**src/rtl/sample_path_pkg.sv**
```systemverilog
// Shared definitions for the sample path: default word width and the
// arbiter owner-state encodings.
package sample_path_pkg;

   localparam int DEFAULT_DATA_W = 32;

   localparam logic [1:0] IDLE = 2'd0;
   localparam logic [1:0] OWN0 = 2'd1;
   localparam logic [1:0] OWN1 = 2'd2;

   function automatic logic [1:0] owner_of(input logic ch);
      return ch ? OWN1 : OWN0;
   endfunction

endpackage

```
**src/rtl/mux2.sv**
```systemverilog
// Generic 2:1 word multiplexer: o = s ? i2 : i1.
module mux2 #(
   parameter int W = 32
) (
   input  logic [W-1:0] i1,
   input  logic [W-1:0] i2,
   input  logic         s,
   output logic [W-1:0] o
);

   assign o = s ? i2 : i1;

endmodule

```
**src/rtl/sample_stream_arbiter.sv**
```systemverilog
// Two-channel round-robin arbiter with a per-grant burst limit, feeding a
// one-entry output register on the shared sample path.
module sample_stream_arbiter
   import sample_path_pkg::*;
#(
   parameter int DATA_W    = DEFAULT_DATA_W,
   parameter int MAX_BURST = 4
) (
   input  logic              clk,
   input  logic              rst_n,
   input  logic              in0_valid,
   input  logic [DATA_W-1:0] in0_data,
   output logic              in0_ready,
   input  logic              in1_valid,
   input  logic [DATA_W-1:0] in1_data,
   output logic              in1_ready,
   output logic              out_valid,
   output logic [DATA_W-1:0] out_data,
   output logic              out_src,
   input  logic              out_ready
);

   localparam int               CNT_W   = $clog2(MAX_BURST + 1);
   localparam logic [CNT_W-1:0] CNT_MAX = CNT_W'(MAX_BURST);

   logic [1:0]        owner_q, owner_d;
   logic [CNT_W-1:0]  cnt_q, cnt_d;
   logic              last_q, last_d;
   logic              out_valid_q, out_valid_d;
   logic [DATA_W-1:0] out_data_q, out_data_d;
   logic              out_src_q, out_src_d;

   logic              gnt_any, gnt_ch;
   logic              burst_done, space, accept;
   logic [DATA_W-1:0] sel_data;

   assign burst_done = (cnt_q >= CNT_MAX);
   assign space      = !out_valid_q || out_ready;

   always_comb begin
      // NOTE: defaults first so every path assigns both signals and no latch is inferred.
      gnt_any = 1'b0;
      gnt_ch  = 1'b0;
      case (owner_q)
         OWN0: begin
            if (in0_valid && (!burst_done || !in1_valid)) begin
               gnt_any = 1'b1;
               gnt_ch  = 1'b0;
            end else if (in1_valid) begin
               gnt_any = 1'b1;
               gnt_ch  = 1'b1;
            end
         end
         OWN1: begin
            if (in1_valid && (!burst_done || !in0_valid)) begin
               gnt_any = 1'b1;
               gnt_ch  = 1'b1;
            end else if (in0_valid) begin
               gnt_any = 1'b1;
               gnt_ch  = 1'b0;
            end
         end
         default: begin
            // Idle tie-break favours the channel not served last.
            if (in0_valid && (!in1_valid || last_q)) begin
               gnt_any = 1'b1;
               gnt_ch  = 1'b0;
            end else if (in1_valid) begin
               gnt_any = 1'b1;
               gnt_ch  = 1'b1;
            end
         end
      endcase
   end

   assign in0_ready = rst_n && gnt_any && !gnt_ch && space;
   assign in1_ready = rst_n && gnt_any &&  gnt_ch && space;
   assign accept    = gnt_any && space && (gnt_ch ? in1_valid : in0_valid);

   mux2 #(.W(DATA_W)) u_sel_mux (
      .i1 (in0_data),
      .i2 (in1_data),
      .s  (gnt_any && gnt_ch),
      .o  (sel_data)
   );

   always_comb begin
      owner_d     = owner_q;
      cnt_d       = cnt_q;
      last_d      = last_q;
      out_valid_d = out_valid_q;
      out_data_d  = out_data_q;
      out_src_d   = out_src_q;
      if (accept) begin
         out_data_d  = sel_data;
         out_src_d   = gnt_ch;
         out_valid_d = 1'b1;
         owner_d     = owner_of(gnt_ch);
         last_d      = gnt_ch;
         if (owner_q == owner_of(gnt_ch)) begin
            cnt_d = burst_done ? cnt_q : cnt_q + 1'b1;
         end else begin
            cnt_d = CNT_W'(1);
         end
      end else begin
         if (out_ready) begin
            out_valid_d = 1'b0;
         end
         if (!in0_valid && !in1_valid) begin
            owner_d = IDLE;
            cnt_d   = '0;
         end
      end
   end

   always_ff @(posedge clk or negedge rst_n) begin
      if (!rst_n) begin
         owner_q     <= IDLE;
         cnt_q       <= '0;
         last_q      <= 1'b1;
         out_valid_q <= 1'b0;
         out_data_q  <= '0;
         out_src_q   <= 1'b0;
      end else begin
         // NOTE: non-blocking so every register samples pre-edge values together.
         owner_q     <= owner_d;
         cnt_q       <= cnt_d;
         last_q      <= last_d;
         out_valid_q <= out_valid_d;
         out_data_q  <= out_data_d;
         out_src_q   <= out_src_d;
      end
   end

   assign out_valid = out_valid_q;
   assign out_data  = out_data_q;
   assign out_src   = out_src_q;

endmodule

```
**config.mk**
```make
export PLATFORM = ihp-sg13g2
export DESIGN_NAME = sample_stream_arbiter
export DESIGN_NICKNAME = d
export VERILOG_FILES = /design/src/rtl/sample_path_pkg.sv /design/src/rtl/mux2.sv /design/src/rtl/sample_stream_arbiter.sv
export SDC_FILE = /design/constraint.sdc
export NUM_CORES = 1
export LEC_CHECK = 0
export BUFFER_PORTS_ARGS = -buffer_cell sg13g2_buf_2
export CORE_MARGIN = 25
export CORE_UTILIZATION = 52
export CTS_CLUSTER_DIAMETER = 100
export DETAILED_ROUTE_END_ITERATION = 8
export GPL_ROUTABILITY_DRIVEN = 0
export GPL_TIMING_DRIVEN = 0
export PLACE_DENSITY = 0.92
export SLEW_MARGIN = 20
export SYNTH_ARGS = -nofsm -noshare
export SYNTH_HDL_FRONTEND = slang
export SYNTH_SLANG_ARGS = --single-unit
```
**constraint.sdc**
```tcl
create_clock -name clk -period 2 [get_ports clk]
set_clock_uncertainty 0.05 [all_clocks]
set_input_delay 0 -clock clk [delete_from_list [all_inputs] [get_ports clk]]
set_output_delay 0 -clock clk [all_outputs]
set_load 0.01 [all_outputs]
```
==> results of run 1 <==
## worst reg2reg max path: stages, from the launching register on
cell           delay, ns
dfrbpq_1            0.24
nor2b_1             0.16
a22oi_1             0.12
nand4_1             0.07
buf_4               0.14
buf_8               0.09
buf_1               0.21
mux2_1              0.21
dlygate4sd3_1       0.38
mux2_1              0.11
## what timing repair did
| item | 4_1_cts | 5_1_grt |
|---|---|---|
| hold endpoints to repair | 6 | 3 |
| gates resized for setup | 0 | 0 |
| hold buffers | 7 | 5 |
## per-stage QoR
stage          hold WS (ns)  power, mW  instances  util (%)  instance area [um^2]
2_1_floorplan       0.03183      1.572        163         -                  3698
3_3_place_gp         0.1581      1.773        267     70.01                  4641
3_5_place_dp         0.1591      1.796        281     71.54                  4743
4_1_cts           0.0005825      2.132        297     75.23                  4988
5_1_grt            0.001590      2.216        302     76.46                  5069
6_report           0.009138      2.128        302     76.46                  5069
## synthesized netlist by cell type, types with 3 or more instances
cell,instances
nand2_1,4
dfrbpq_1,40
inv_1,5
buf_8,3
nand2b_1,5
o21ai_1,6
nor2_1,6
a22oi_1,3
nand3_1,4
a21oi_1,5
nor2b_1,4
mux2_1,64
buf_2,4
## per-layer routing
metal   up-vias  global-route usage [%]  share of wire, %
Metal1      898                       -                 -
Metal2      773                   19.40                60
Metal3       50                   8.999                37
Metal4        0                       0               3.3
Metal5        -                       0                 0
## worst max path at each step
stage / start / endpoint / slack [ns] / cells past startpoint
2_1_floorplan: owner_q[0] / out_data[10] / 0.86 / 7
3_3_place_gp: owner_q[0] / out_data[16] / 0.77 / 7
3_5_place_dp: owner_q[0] / out_data[11] / 0.49 / 8
4_1_cts: owner_q[0] / out_data[18] / 0.48 / 8
5_1_grt: owner_q[0] / out_data[0] / 0.06 / 9
6_report: owner_q[0] / out_data[0] / 0.11 / 9
## state kept, by name (all words and copies together), names as in the netlist
name,flops
owner_q,2
cnt_q,3
out_data,32
out_valid,1
last_q,1
out_src,1
## cell families (layout without fill, tap and decap cells)
group / after synthesis / in the layout / synth area share [%]
simple gates: 30 / 30 / 7.409
compound gates: 15 / 15 / 3.972
flops: 40 / 40 / 52.99
buf+inv: 14 / 153 / 4.220
mux: 64 / 64 / 31.40
## report_power, final
part           switching [mW]  total (mW)  internal, mW
Clock                   0.162       0.327         0.165
Combinational           0.197       0.493         0.296
Sequential             0.0541        1.31          1.25
## final cells by class
cell class | count | area share [%]
Buffer | 9 | 2.541
Inverter | 5 | 0.5369
Sequential cell | 40 | 38.65
Timing Repair Buffer | 130 | 24.48
Multi-Input combinational cell | 109 | 31.21
Clock buffer | 9 | 2.577
==> summary.md, run 1 <==
| Metric | Value |
|---|---|
| Crit end category | register |
| Synth top area share | 52.99% |
| Antenna viol nets, final | 0 |
| Maximum vdd drop | 3.009 mV |
| Final setup fails | 0 |
| IO Pins | 105 |
| Largest net degree at the start of global routing | 9 |
| Number of antenna diodes | 0 |
| TNS Setup | 0 ns |
| Commonest cells after routing, fill and taps aside | buf_2, mux2_1, dfrbpq_1 |
| Min-delay src | in0_data[10] |
| Seq/Total Area, Yosys | 52.99% |
| Synth Net Count | 232 |
| Pins over their fanout limit | 0 |
| Register-to-Register Setup Slack | 0.11 ns |
| Vertical die dimension | 134.3 um |
| WL Metal2 | 5.515 mm |
| Die width | 134.3 um |
| Path type of the worst setup path | reg -> reg |
| Maximum clock frequency | 530.3 MHz |
| Crit path max fanout | 8 |
| CP arrival | 1.94 ns |
| Synth warn | 1 |
| Crit path buf inv count | 4 |
| Synthesized area per cell | 22.69 um^2 |
| Overflow after GRT | 0 |
| Cell taking the most area after synthesis | dfrbpq_1 |
| Post-CTS Setup Inserts | 0 |
| IO buf count | 104 |
| H-tree depth | 3 |
| Via count | 1721 |
| Initial antenna violation count | 0 |
| Placement Rows | 21 |
| DIE AREA | 0.01804 mm^2 |
| Most frequent CP cell | mux2_1 |
| Filler cells | 278 |
| Outcome | finished, final reports clean |
| Commonest non-fill, non-tap cell in the layout | buf_2 |
| WL final | 9.268 mm |
| TAP cells | 0 |
| First-pass GRT wire length | 12.82 mm |
| Drc violations | 0 |
| HPWL after DPL | 7.702 mm |
| Area of the core | 0.006630 mm^2 |
| Synth Instances | 163 |
| Seq. cell area | 0.001960 mm^2 |
| Crit path required time | 2.06 ns |
| Worst-Skew Late Latency | 0.22 ns |
| Minimum clock period | 1.886 ns |
| CTS Sinks | 40 |
| Worst-path cell chain | nor2b_1, a22oi_1, nand4_1, buf_4, buf_8, buf_1, mux2_1, dlygate4sd3_1, mux2_1 |
| Root Driver | buf_4 |
| First-iteration detailed-routing DRC count | 108 |
| Crit path max-delay family | buffers and inverters |
| Synth unique cells | 21 |
| Clock buffer depth | 2 |
| Via/cell ratio | 5.699 |
| Period utilisation layout | 94.29% |
| Leakage power | 139.3 nW |
| CTS tree | built |
| Cell Area, Synth | 0.003698 mm^2 |
| CP peak stage delay | 0.38 ns |
| Largest cells by area after synthesis | dfrbpq_1, mux2_1, buf_8 |
| Slew margin rel. | 90.62% |
| Worst setup SP type | register |
| Fin. max-slew vios | 0 |
| Hold Path Class | in -> reg |
| Final hold vios | 0 |
| Layout area overhead | 37.10% |
| DRT Pass-1 Iters | 4 |
| Hold path depth | 3 |
| Reg2Reg Depth | 9 |
| Predominant post-synthesis flop cell | dfrbpq_1 |
| Power Density | 419.9 mW/mm^2 |
| CTS Buf Count | 9 |
| Max-Cap Viols | 0 |
| Reg2reg start | owner_q[0] |
| Effective utilization at floorplan | 55.77% |
| Worst-margin pin slew | 0.2352 ns |
| Share of layout cells above drive strength 1 | 40.07% |
| DR WL Metal4 | 305 um |
| Clk slew on worst S/H paths | 0.04 ns |
| Vias in the first global route | 1708 |
| Nets@finish | 373 |
| Setup repair after global routing missed its margin | no |
| Multi-input logic area | 0.001582 mm^2 |
| Global-route usage over all layers | 6.790% |
| Worst reg2reg path endpoint | out_data[0] |
| Slowest CP cell | dlygate4sd3_1 |
| Yosys reg bits | 40 |
| Hold EP | out_data[10] |
| Metal3 routed WL | 3.448 mm |
| Min setup slack post-route | 0.1142 ns |
| Avg WL per Cell | 30.69 um |
| Pre-CTS WS | 0.4913 ns |
Power figures use the tool's default switching activity.
==> run 2: changes to the inputs <==
- RECOVER_POWER: default -> 50
==> run 2 against run 1 <==
  * Setup slack lost 0.0041 ns
  * Die area is the same
  * Critical path depth stayed put
  * Hold slack is essentially flat
  * Final area is 0.64% lower
  * Register-to-register slack about the same
  * Non-clock buffer count unchanged
  * Largest cell class unchanged
  * Highest routed layer unchanged
==> summary.md, run 2 (same netlist as run 1, synthesis figures left out) <==
| Metric | Value |
|---|---|
| Avg WL per Cell | 30.66 um (about the same) |
| Via/cell ratio | 5.699 (unchanged) |
| Metal3 routed WL | 3.435 mm (-0.38%) |
| Crit path max fanout | 8 (unchanged) |
| IO Pins | 105 (unchanged) |
| CP arrival | 1.94 ns (about the same) |
| HPWL after DPL | 7.702 mm (unchanged) |
| Layout area overhead | 36.21% |
| Maximum clock frequency | 529.1 MHz (-0.22%) |
| Seq pwr share | 61.9% (+0.4 points) |
| Leakage power | 140.4 nW (+0.78%) |
| H-tree depth | 3 (unchanged) |
| Post-DP Area | 0.004743 mm^2 (unchanged) |
| Final instance area | 0.005037 mm^2 (-0.64%) |
| Commonest non-fill, non-tap cell in the layout | buf_2 |
| TAP cells | 0 (unchanged) |
| CTS resizes | 0 (unchanged) |
| Internal power | 1.701 mW (-0.83%) |
| Crit path required time | 2.05 ns (about the same) |
| Global-route usage over all layers | 6.790% (unchanged) |
| Combinational group share of total power | 22.7% (-0.5 points) |
| Largest net degree at the start of global routing | 9 (unchanged) |
| WL final | 9.259 mm (about the same) |
| Power Density | 419.5 mW/mm^2 (about the same) |
| Effective utilization at floorplan | 55.77% (unchanged) |
| Crit end category | register |
| Antenna viol nets, final | 0 (unchanged) |
| Fin. max-slew vios | 0 (unchanged) |
| Clk slew on worst S/H paths | 0.04 ns (about the same) |
| DRT Pass-1 Iters | 4 (unchanged) |
| Clock buffer depth | 2 (unchanged) |
| Area of the core | 0.006630 mm^2 (unchanged) |
| Clock group share of total power | 15.5% (+0.2 points) |
| Worst setup SP type | register |
| Period utilisation layout | 94.49% (+0.20 points) |
| Final setup fails | 0 (unchanged) |
| Minimum clock period | 1.890 ns (+0.004078 ns) |
| Slew margin rel. | 90.52% (-0.10 points) |
| First-pass GRT wire length | 12.82 mm (unchanged) |
| Vertical die dimension | 134.3 um (unchanged) |
| Final hold vios | 0 (unchanged) |
| First-iteration detailed-routing DRC count | 115 (+6.5%) |
| CTS tree | built |
| Path type of the worst setup path | reg -> reg |
| Commonest cells after routing, fill and taps aside | buf_2, mux2_1, dfrbpq_1 |
| Initial antenna violation count | 0 (unchanged) |
| CTS Sinks | 40 (unchanged) |
| Worst-margin pin slew | 0.2377 ns (+0.002554 ns) |
| Nets@finish | 373 (unchanged) |
| Worst-Skew Late Latency | 0.22 ns (about the same) |
| Drc violations | 0 (unchanged) |
| CTS Buf Count | 9 (unchanged) |
| Top sig layer | Metal4 |
| IO buf count | 104 (unchanged) |
| WL Metal2 | 5.500 mm (-0.27%) |
| TNS Setup | 0 ns (unchanged) |
| Max-Cap Viols | 0 (unchanged) |
| Number of antenna diodes | 0 (unchanged) |
| Die width | 134.3 um (unchanged) |
| Switching pwr | 412.2 uW (-0.31%) |
| Maximum vdd drop | 2.640 mV (-12%) |
| Via count | 1721 (unchanged) |
| Root Driver | buf_4 |
| Share of layout cells above drive strength 1 | 34.11% (-6.0 points) |
| Hold Path Class | in -> reg |
| Outcome | finished, final reports clean |
| Pwr Total | 2.113 mW (-0.73%) |
| DIE AREA | 0.01804 mm^2 (unchanged) |
| Overflow after GRT | 0 (unchanged) |
| Vias in the first global route | 1708 (unchanged) |
| DR WL Metal4 | 323 um (+5.9%) |
| Setup repair after global routing missed its margin | no |
| Pins over their fanout limit | 0 (unchanged) |
| Placement Rows | 21 (unchanged) |
| Switching portion of total power | 19.51% (+0.082 points) |
| Max reg flops | 32 (unchanged) |
-- run 2: changes by cell type in the layout (fill, tap and decap cells not counted) --
| cell | delta |
|---|---|
| buf_2 | -18 |
| buf_1 | +18 |
-- run 2: repair_timing --
action / CTS / global route
setup buffers: 0 / 0
hold buffers: 7 / 5
endpoints found under the hold margin: 6 / 3
endpoints found under the setup margin: 0 / 0
-- run 2: per-layer routing --
layer   vias to the layer above  track usage [%]
Metal1                      898                -
Metal2                      774            19.40
Metal3                       49            8.999
Metal4                        0                0
Metal5                        -                0
-- run 2: power groups by stage --
stage                     clock, mW  combinational, mW  sequential (mW)
after floorplan                   0              0.235             1.34
after global placement            0              0.459             1.31
after detailed placement          0              0.476             1.32
after CTS                     0.333              0.489             1.31
after global routing          0.363              0.518             1.32
final                         0.327              0.479             1.31
-- run 2: area by class of cell --
cell class / instances / area (um^2)
repair buffers: 130 / 1208
fillers: 279 / 1593
multi-input cells: 109 / 1582
inverters: 5 / 27.22
plain buffers: 9 / 128.8
clock buffers: 9 / 130.6
flip-flops and latches: 40 / 1960
-- run 2: path summary, 6_finish.rpt --
check / start / endpoint / slack (ns) / cells after the start
worst max-delay path: owner_q[0] / out_data[0] / 0.11 / 9
worst min-delay path: in0_data[10] / out_data[10] / 0.009 / 3
worst max register to register: owner_q[0] / out_data[0] / 0.11 / 9
worst min register to register: out_src / out_src / 0.25 / 2
max in group asynchronous: rst_n / out_data[14] / 1.53 / 3
min in group asynchronous: rst_n / out_data[26] / 0.23 / 3
-- run 2: worst max-delay path, cell delays in order, from the launching register on --
cell,delay [ns]
dfrbpq_1,0.24
nor2b_1,0.16
a22oi_1,0.12
nand4_1,0.07
buf_4,0.14
buf_8,0.09
buf_1,0.21
mux2_1,0.21
dlygate4sd3_1,0.38
mux2_1,0.11
-- run 2: metrics by stage --
step | setup WS, ns | hold slack, ns | std cells | utilization (%)
3_3_place_gp | 0.7718 | 0.1581 | 267 | 70.01
6_report | 0.1102 | 0.009180 | 302 | 75.97
5_1_grt | 0.05959 | 0.001590 | 302 | 75.97
3_5_place_dp | 0.4913 | 0.1591 | 281 | 71.54
2_1_floorplan | 0.8639 | 0.03183 | 163 | -
4_1_cts | 0.4763 | 0.0005825 | 297 | 75.23
